===== src/rtl/nand_serial_seq.sv =====
// ---------------------------------------------------------------------------
// nand_serial_seq
//
// Bit-serial logic micro-sequencer. A W-bit bitwise result is produced by
// one shared 1-bit NAND gate. The gate is time-multiplexed: operand bits and
// intermediate terms are steered into it, LSB first, with one gate evaluation
// per clock.
//
// Optional feature macro: NAND_SEQ_OPSEL_EN
//   undefined : NAND only, one step per bit, no op port, no t2/t3 registers.
//   defined   : adds a 2-bit op port (00 NAND, 01 AND, 10 OR, 11 XOR) that
//               is captured with a/b. Every function is built from the same
//               gate using temporaries t1..t3, at 1/2/3/4 steps per bit.
//
// Ports:
//   clk    in   1  system clock, rising edge
//   rst    in   1  synchronous reset, active high
//   start  in   1  request; sampled only while idle
//   a, b   in   W  operands, captured on the accepting edge
//   op     in   2  operation select (only with NAND_SEQ_OPSEL_EN)
//   busy   out  1  high while the operation runs
//   done   out  1  one-cycle pulse, result is final
//   result out  W  last completed result, held until the next completion
//
// Timing: the capture edge is edge 0. done and the new result appear after
// edge W*S, and the next start is accepted at edge W*S+2.
// ---------------------------------------------------------------------------

// Single 1-bit NAND gate; the only logic element in the datapath.
module nand_gate (
    input  logic x,
    input  logic y,
    output logic z
);
    assign z = ~(x & y);
endmodule

// Handshake sanity properties, kept out of the design module.
module nand_serial_seq_chk (
    input logic clk,
    input logic rst,
    input logic busy,
    input logic done
);
    // done and busy are mutually exclusive states of the sequencer
    a_busy_done_excl: assert property (@(posedge clk) disable iff (rst) !(busy && done));

    // done must be a single-cycle pulse
    a_done_pulse: assert property (@(posedge clk) disable iff (rst) done |=> !done);
endmodule

module nand_serial_seq #(
    parameter int W = 8
) (
    input  logic         clk,
    input  logic         rst,
    input  logic         start,
    input  logic [W-1:0] a,
    input  logic [W-1:0] b,
`ifdef NAND_SEQ_OPSEL_EN
    input  logic [1:0]   op,
`endif
    output logic         busy,
    output logic         done,
    output logic [W-1:0] result
);

    // A 1-bit index is kept for W=1 so the index register is never zero-width.
    localparam int IDX_W = (W > 1) ? $clog2(W) : 1;
    localparam logic [IDX_W-1:0] IDX_LAST = IDX_W'(W - 1);

    typedef enum logic [1:0] {
        ST_IDLE = 2'd0,
        ST_RUN  = 2'd1,
        ST_DONE = 2'd2
    } state_t;

    state_t             state_r;
    logic [W-1:0]       a_r;
    logic [W-1:0]       b_r;
    logic [IDX_W-1:0]   idx_r;
    logic [1:0]         step_r;
    logic [W-1:0]       shadow_r;
    logic [W-1:0]       result_r;
    logic               busy_r;
    logic               done_r;

    logic               bit_a_s;
    logic               bit_b_s;
    logic               gate_x_s;
    logic               gate_y_s;
    logic               gate_z_s;
    logic               last_step_s;
    logic [W-1:0]       shadow_next_s;

`ifdef NAND_SEQ_OPSEL_EN
    localparam logic [1:0] OP_NAND = 2'b00;
    localparam logic [1:0] OP_AND  = 2'b01;
    localparam logic [1:0] OP_OR   = 2'b10;
    localparam logic [1:0] OP_XOR  = 2'b11;

    // Where the gate output of the current step is stored.
    typedef enum logic [1:0] {
        DST_T1 = 2'd0,
        DST_T2 = 2'd1,
        DST_T3 = 2'd2,
        DST_R  = 2'd3
    } dst_t;

    logic [1:0] op_r;
    logic       t1_r;
    logic       t2_r;
    logic       t3_r;
    dst_t       dst_s;
`endif

    // idx only ever spans 0..W-1, so these selects stay in range for any W.
    assign bit_a_s = a_r[idx_r];
    assign bit_b_s = b_r[idx_r];

    nand_gate u_gate (
        .x (gate_x_s),
        .y (gate_y_s),
        .z (gate_z_s)
    );

`ifdef NAND_SEQ_OPSEL_EN
    // Per-op microcode: gate input steering, destination and last-step flag.
    always_comb begin
        gate_x_s    = bit_a_s;
        gate_y_s    = bit_b_s;
        dst_s       = DST_R;
        last_step_s = 1'b1;
        case (op_r)
            OP_NAND: begin
                // r = nand(a,b) uses the defaults
            end
            OP_AND: begin
                case (step_r)
                    2'd0: begin
                        dst_s       = DST_T1;
                        last_step_s = 1'b0;
                    end
                    default: begin
                        gate_x_s = t1_r;
                        gate_y_s = t1_r;
                    end
                endcase
            end
            OP_OR: begin
                case (step_r)
                    2'd0: begin
                        gate_y_s    = bit_a_s;
                        dst_s       = DST_T1;
                        last_step_s = 1'b0;
                    end
                    2'd1: begin
                        gate_x_s    = bit_b_s;
                        dst_s       = DST_T2;
                        last_step_s = 1'b0;
                    end
                    default: begin
                        gate_x_s = t1_r;
                        gate_y_s = t2_r;
                    end
                endcase
            end
            OP_XOR: begin
                case (step_r)
                    2'd0: begin
                        dst_s       = DST_T1;
                        last_step_s = 1'b0;
                    end
                    2'd1: begin
                        gate_y_s    = t1_r;
                        dst_s       = DST_T2;
                        last_step_s = 1'b0;
                    end
                    2'd2: begin
                        gate_x_s    = bit_b_s;
                        gate_y_s    = t1_r;
                        dst_s       = DST_T3;
                        last_step_s = 1'b0;
                    end
                    default: begin
                        gate_x_s = t2_r;
                        gate_y_s = t3_r;
                    end
                endcase
            end
            default: begin
                // unreachable: all op encodings are covered above
            end
        endcase
    end
`else
    // NAND only: every bit is a single step straight from the operands.
    always_comb begin
        gate_x_s    = bit_a_s;
        gate_y_s    = bit_b_s;
        last_step_s = (step_r == 2'd0);
    end
`endif

    // Shadow result with the current bit replaced by the gate output; this is
    // what gets committed on the last step of a bit (and copied out on bit W-1).
    always_comb begin
        shadow_next_s        = shadow_r;
        shadow_next_s[idx_r] = gate_z_s;
    end

    // Sequencer FSM together with the operand, index, temp and output registers.
    always_ff @(posedge clk) begin
        if (rst) begin
            state_r  <= ST_IDLE;
            a_r      <= {W{1'b0}};
            b_r      <= {W{1'b0}};
            idx_r    <= {IDX_W{1'b0}};
            step_r   <= 2'd0;
            shadow_r <= {W{1'b0}};
            result_r <= {W{1'b0}};
            busy_r   <= 1'b0;
            done_r   <= 1'b0;
`ifdef NAND_SEQ_OPSEL_EN
            op_r     <= 2'b00;
            t1_r     <= 1'b0;
            t2_r     <= 1'b0;
            t3_r     <= 1'b0;
`endif
        end else begin
            case (state_r)
                ST_IDLE: begin
                    done_r <= 1'b0;
                    if (start) begin
                        a_r     <= a;
                        b_r     <= b;
`ifdef NAND_SEQ_OPSEL_EN
                        op_r    <= op;
`endif
                        idx_r   <= {IDX_W{1'b0}};
                        step_r  <= 2'd0;
                        busy_r  <= 1'b1;
                        state_r <= ST_RUN;
                    end else begin
                        busy_r  <= 1'b0;
                    end
                end
                ST_RUN: begin
`ifdef NAND_SEQ_OPSEL_EN
                    case (dst_s)
                        DST_T1:  t1_r <= gate_z_s;
                        DST_T2:  t2_r <= gate_z_s;
                        DST_T3:  t3_r <= gate_z_s;
                        default: begin
                            // DST_R: written through shadow_next_s below
                        end
                    endcase
`endif
                    if (last_step_s) begin
                        shadow_r <= shadow_next_s;
                        step_r   <= 2'd0;
                        if (idx_r == IDX_LAST) begin
                            idx_r    <= {IDX_W{1'b0}};
                            result_r <= shadow_next_s;
                            busy_r   <= 1'b0;
                            done_r   <= 1'b1;
                            state_r  <= ST_DONE;
                        end else begin
                            idx_r    <= idx_r + IDX_W'(1);
                        end
                    end else begin
                        step_r <= step_r + 2'd1;
                    end
                end
                ST_DONE: begin
                    // start is deliberately not sampled here
                    done_r  <= 1'b0;
                    busy_r  <= 1'b0;
                    state_r <= ST_IDLE;
                end
                default: begin
                    done_r  <= 1'b0;
                    busy_r  <= 1'b0;
                    state_r <= ST_IDLE;
                end
            endcase
        end
    end

    assign busy   = busy_r;
    assign done   = done_r;
    assign result = result_r;

    nand_serial_seq_chk u_chk (
        .clk  (clk),
        .rst  (rst),
        .busy (busy_r),
        .done (done_r)
    );

endmodule


===== config.mk =====
export PLATFORM = ihp-sg13g2
export DESIGN_NAME = nand_serial_seq
export DESIGN_NICKNAME = d
export VERILOG_FILES = /design/src/rtl/nand_serial_seq.sv
export SDC_FILE = /design/constraint.sdc
export NUM_CORES = 1
export LEC_CHECK = 0
export BUFFER_PORTS_ARGS = -buffer_cell sg13g2_buf_4
export CAP_MARGIN = 20
export CORE_ASPECT_RATIO = 0.7
export CORE_MARGIN = 20
export CORE_UTILIZATION = 34
export CTS_CLUSTER_DIAMETER = 200
export DETAILED_ROUTE_END_ITERATION = 16
export SYNTH_ARGS = -nofsm -noshare
export SYNTH_HDL_FRONTEND = slang
export SYNTH_SLANG_ARGS = --single-unit
export TNS_END_PERCENT = 20

===== constraint.sdc =====
create_clock -name clk -period 1.4 [get_ports clk]
set_input_delay 0.28 -clock clk [delete_from_list [all_inputs] [get_ports clk]]
set_output_delay 0.28 -clock clk [all_outputs]
set_load 0.03 [all_outputs]

After elaboration in Yosys (flattened, before gate mapping)

Index checks and enable logic that the tools add are counted.

Flip-flop bits (word level): 41
Output and inout port bits: 10
Logic and storage cells: 56

Add/sub/neg operators: 2
Order comparisons: 2
Equality and inequality tests: 5
Muxes and demuxes: 22
Bitwise gates (word level): 3
Reductions and logical operators: 13

Operators by type and width:

| kind                                                 | count |
|---|---|
| two-way mux 2 bit                                    | 5 |
| AND reduction 2 bit                                  | 5 |
| two-way mux 3 bit                                    | 3 |
| AND reduction 3 bit                                  | 3 |
| bitwise mux 8 bit                                    | 1 |
| one-hot mux 2 bit (2 select lines)                   | 2 |
| binary-select mux 1 bit (select 3 bit)               | 2 |
| two-way mux 1 bit                                    | 6 |
| inequality test 2 bit (second input constant)        | 3 |
| one-hot mux 3 bit (2 select lines)                   | 1 |
| zero test 2 bit                                      | 2 |
| < comparator 3 x 4 -> 1 bit (second input constant)  | 1 |
| adder 3 x 1 -> 3 bit (second input constant)         | 1 |
| demux 1 bit (select 3 bit)                           | 1 |
| == test 3 bit (second input constant)                | 1 |
| >= comparator 3 x 1 -> 1 bit (second input constant) | 1 |
| adder 2 x 1 -> 2 bit (second input constant)         | 1 |
| == test 2 x 1 -> 1 bit (second input constant)       | 1 |
| inverter 1 bit                                       | 2 |
| one-hot mux 1 bit (2 select lines)                   | 1 |
| nonzero test 2 bit                                   | 1 |
| OR reduction 2 bit                                   | 1 |
| bitwise AND 1 bit                                    | 1 |
| logical AND 1 bit                                    | 1 |

Logic depth before layout (Yosys ltp)

Word-level depth: 5
Mapped depth: 6
Depth with buffers taken out: 3

Cells and area by module

From an unflattened synthesis, not the netlist that was laid out.

Cells, all modules: 204
Area total of the unflattened synthesis: 3563.3 µm²

By module, submodules not included:

| module          | instances | cells each | area an instance (µm²) | sequential area each (µm²) |
|---|---|---|---|---|
| nand_serial_seq | 1         | 203        | 3552.4                 | 1959.6 |
| nand_gate       | 1         | 1          | 10.9                   | 0.0 |

Worst setup path before layout

Ideal clock, no wire load.

Path kind: register -> register
Start: register state_r[0]
End: register result_r[0] (netlist: result[0])
Library setup time: 118 ps
Data arrival time: 854 ps
Required time: 1282 ps
Slack: 428 ps
Cell stages (with the launch flop): 5
Cells stage by stage: dfrbpq_1 -> buf_8 -> nor2b_2 -> nand4_1 -> mux2_1

Cells in the longest elaborated chain, start to end: 2

Ends and longest elaborated chain:

| what                                 | RTL line | text |
|---|---|---|
| from (decl)                          | 78       | `state_t state_r;` |
| from (signal assigned)               | 215      | `state_r <= ST_IDLE;` |
| from (signal assigned)               | 243      | `state_r <= ST_RUN;` |
| from (signal assigned)               | 267      | `state_r <= ST_DONE;` |
| == test 2 x 1 -> 1 bit               | 231      | `case (state_r)` |
| AND reduction 3 bit (no source line) | n/a      |  |
| to (signal assigned)                 | 221      | `result_r <= {W{1'b0}};` |
| to (signal assigned)                 | 264      | `result_r <= shadow_next_s;` |
| to (decl)                            | 84       | `logic [W-1:0] result_r;` |

Every way passes these cells.
A chain may end at the register's enable or synchronous reset.

Worst setup path in the final report

Start: register state_r[1]
End: register a_r[5]

Cells in the longest elaborated chain, start to end: 2

Ends and longest elaborated chain:

| what                                 | RTL line | text |
|---|---|---|
| zero test 2 bit                      | 231      |  |
| AND reduction 2 bit (no source line) | n/a      |  |
| to (signal assigned)                 | 216      | `a_r <= {W{1'b0}};` |
| to (decl)                            | 79       | `logic [W-1:0] a_r;` |

Every way passes these cells.

==> impl_metrics.csv <==
group,metric,value,unit
timing,final.setup.tns,0,ps
floorplan,n_tap_cell,0,
timing,rsz0062_at_grt,"no",
worst_setup_path,r2r_cells,5,
timing,hold_violations,0,
clock_tree,tritoncts,"done",
placement,dpl_worst_slack,316,ps
synth,netlist_instances,204,
timing,max_slew_margin,0.903,
floorplan,die_y,127,µm
min_path,worstHoldPathType,"in -> reg",
worst_setup_path,crit_fanout,8,
synth,synth_area_leaders,"dfrbpq_1, mux2_1, a21oi_1",
timing,max_slew.worst_pin.slew,244,ps
global_route,grt_pass1_wl,10700,µm
routing,drc_errors,0,
worst_setup_path,cp.required,1500,ps
finish,fin_area,4490,µm²
worst_setup_path,cp.arrival,1190,ps
floorplan,die_area,20700,µm²
finish,drive_above_1_share,0.142,
timing,timing.hold.ws,210,ps
finish,nets,309,
synth,synth.top_cell.area_share,0.538,
clock_tree,cts-resized-gates,0,
min_path,hold_path_end,"a_r[0]",
synth,netlist-cell-type-count,30,
synth,synth_area,3640,µm²
timing,finalCritPeriodShare,0.779,
routing,first_pass_iters,4,
worst_setup_path,reg2reg_to,"a_r[5]",
job,cap_viol_max_count,0,
clock_tree,numCtsBuffers,9,
timing,slew_viol_final,0,
synth,syn-mean-instance-area,17.8,µm²
routing,drt-total-wl,6590,µm
clock_tree,clockRootBuffer,"buf_4",
floorplan,num_rows,22,
timing,drv_fanout,0,
floorplan,start_util,0.355,
global_route,first_global_vias,1759,
worst_setup_path,r2r_start,"state_r[1]",
routing,viasPerCell,5.55,
floorplan,die_w,164,µm
routing,via_count,1599,
worst_setup_path,worst-r2r-setup-slack,310,ps
outcome,status,"finished clean",
clock_tree,clock_sinks,40,
worst_setup_path,crit_type,"reg -> reg",
synth,yosysWarningCount,1,
clock_tree,path_clk_slew,40,ps
pwr,ir_worst_vdd,5.72,mV
synth,yosys.area.top_type,"dfrbpq_1",
timing,setup_violations,0,
global_route,track_usage,0.0470,
min_path,hold_path_depth,2,
routing,wire_per_inst,22.9,µm
pwr,power.density,499,nW/µm²
synth,ys_seq_elements,40,
finish,syn_to_final_growth,23.3,%
placement,io_buffers,28,
global_route,grt_max_degree,9,
worst_setup_path,cp-start-kind,"register",
min_path,hp-start,"rst",
floorplan,boundaryPins,29,
global_route,antenna_found_initial,0,
clock_tree,cts_hold_buf,0,
routing,drt_first_iter_violations,60,
clock_tree,clockBufferDepth,2,
synth,ys_seq_area_frac,0.538,
clock_tree,cts_max_level,3,
finish,num-fill-cells,620,
placement,place_area,4360,µm²
placement,hpwl,5250,µm
placement,gp_congestion,0.505,
clock_tree,postCtsSetupRepairBufs,0,
timing,post-route-min-period,1090,ps
timing,clock_skew,7.43,ps
worst_setup_path,cp-end-kind,"register",
clock_tree,clk_latency,230,ps
finish,n_antenna_cell,0,
floorplan,fp.coreArea,10300,µm²
global_route,grt_remaining_overflow,0,
timing,fmax,0.917,GHz
routing,ant_nets,0,
timing,worst_slack,310,ps
finish,layout_common_cells,"dfrbpq_1, tiehi, buf_4, a21oi_1, buf_1",
pwr,p_leak,382,nW
[synthesized netlist by cell type]
library cell  count
buf_1            13
nor2_2            1
nand2_1           2
nand3b_1          2
tiehi             1
mux2_1           14
o21ai_1          20
nor2_1            4
buf_2             3
nor3_1            2
nor2b_2           1
or4_1             3
a21oi_1          27
a22oi_1           2
nand2b_1          7
nand3_1          18
a21o_1            2
and2_1            1
or2_1             2
inv_1             2
nor3_2            1
buf_4             1
nand4_1           3
nor4_1            7
a221oi_1          2
or3_1             3
buf_8             1
or2_2             1
nor2b_1          18
dfrbpq_1         40
[sequential cells by signal, indices dropped and copies added, names as in the netlist]
signal	cells
idx_r	3
step_r	2
a_r	8
shadow_r	7
done	1
b_r	8
busy	1
result	8
state_r	2
[kinds of logic after synthesis]
group | Yosys count | share of synthesized area
muxes | 14 | 0.0698
buffers and inverters | 20 | 0.0469
AOI/OAI and AO/OA | 53 | 0.138
DFF | 40 | 0.538
and+or+nand+nor | 76 | 0.205
other | 1 | 0.00199
[metrics by stage]
stage | instances | utilization | power [mW]
2_1_floorplan | 243 | - | 1.71
3_3_place_gp | 279 | 0.425 | 1.77
3_5_place_dp | 279 | 0.425 | 1.77
4_1_cts | 288 | 0.438 | 2.26
5_1_grt | 288 | 0.438 | 2.32
6_report | 288 | 0.438 | 2.24
[how the worst max path moves through the flow]
stage / start / endpoint / slack (ps)
3_3_place_gp: state_r[1] / b_r[1] / 360
2_1_floorplan: state_r[0] / result[0] / 430
4_1_cts: state_r[1] / b_r[0] / 300
3_5_place_dp: state_r[1] / a_r[5] / 320
6_report: state_r[1] / a_r[5] / 310
5_1_grt: state_r[1] / a_r[5] / 190
[worst max-delay path, cell delays in order, from the launching register on]
cell and delay (ps):
dfrbpq_1 200, buf_1 140, nor2_1 210, buf_1 210, nand3_1 130, a21oi_1 80
[power breakdown]
group          total [mW]  internal [mW]  switching, mW
registers            1.60           1.59         0.0132
logic               0.156         0.0674         0.0881
clock network       0.482          0.235          0.247
total                2.24           1.89          0.348
[layout make-up]
type / count / area (µm²) / share of cell area
Sequential cell: 40 / 1960 / 0.437
Multi-Input combinational cell: 143 / 1500 / 0.335
Clock buffer: 9 / 131 / 0.0291
Timing Repair Buffer: 54 / 595 / 0.133
Inverter: 2 / 10.9 / 0.00243
Tie cell: 40 / 290 / 0.0647
[metal layers]
metal	vias to the layer above	GRT usage	routed length (µm)
Metal1	890	-	-
Metal5	-	0	0
Metal4	0	0	113
Metal3	26	0.0853	3380
Metal2	683	0.104	3100
Power figures use the tool's default switching activity.
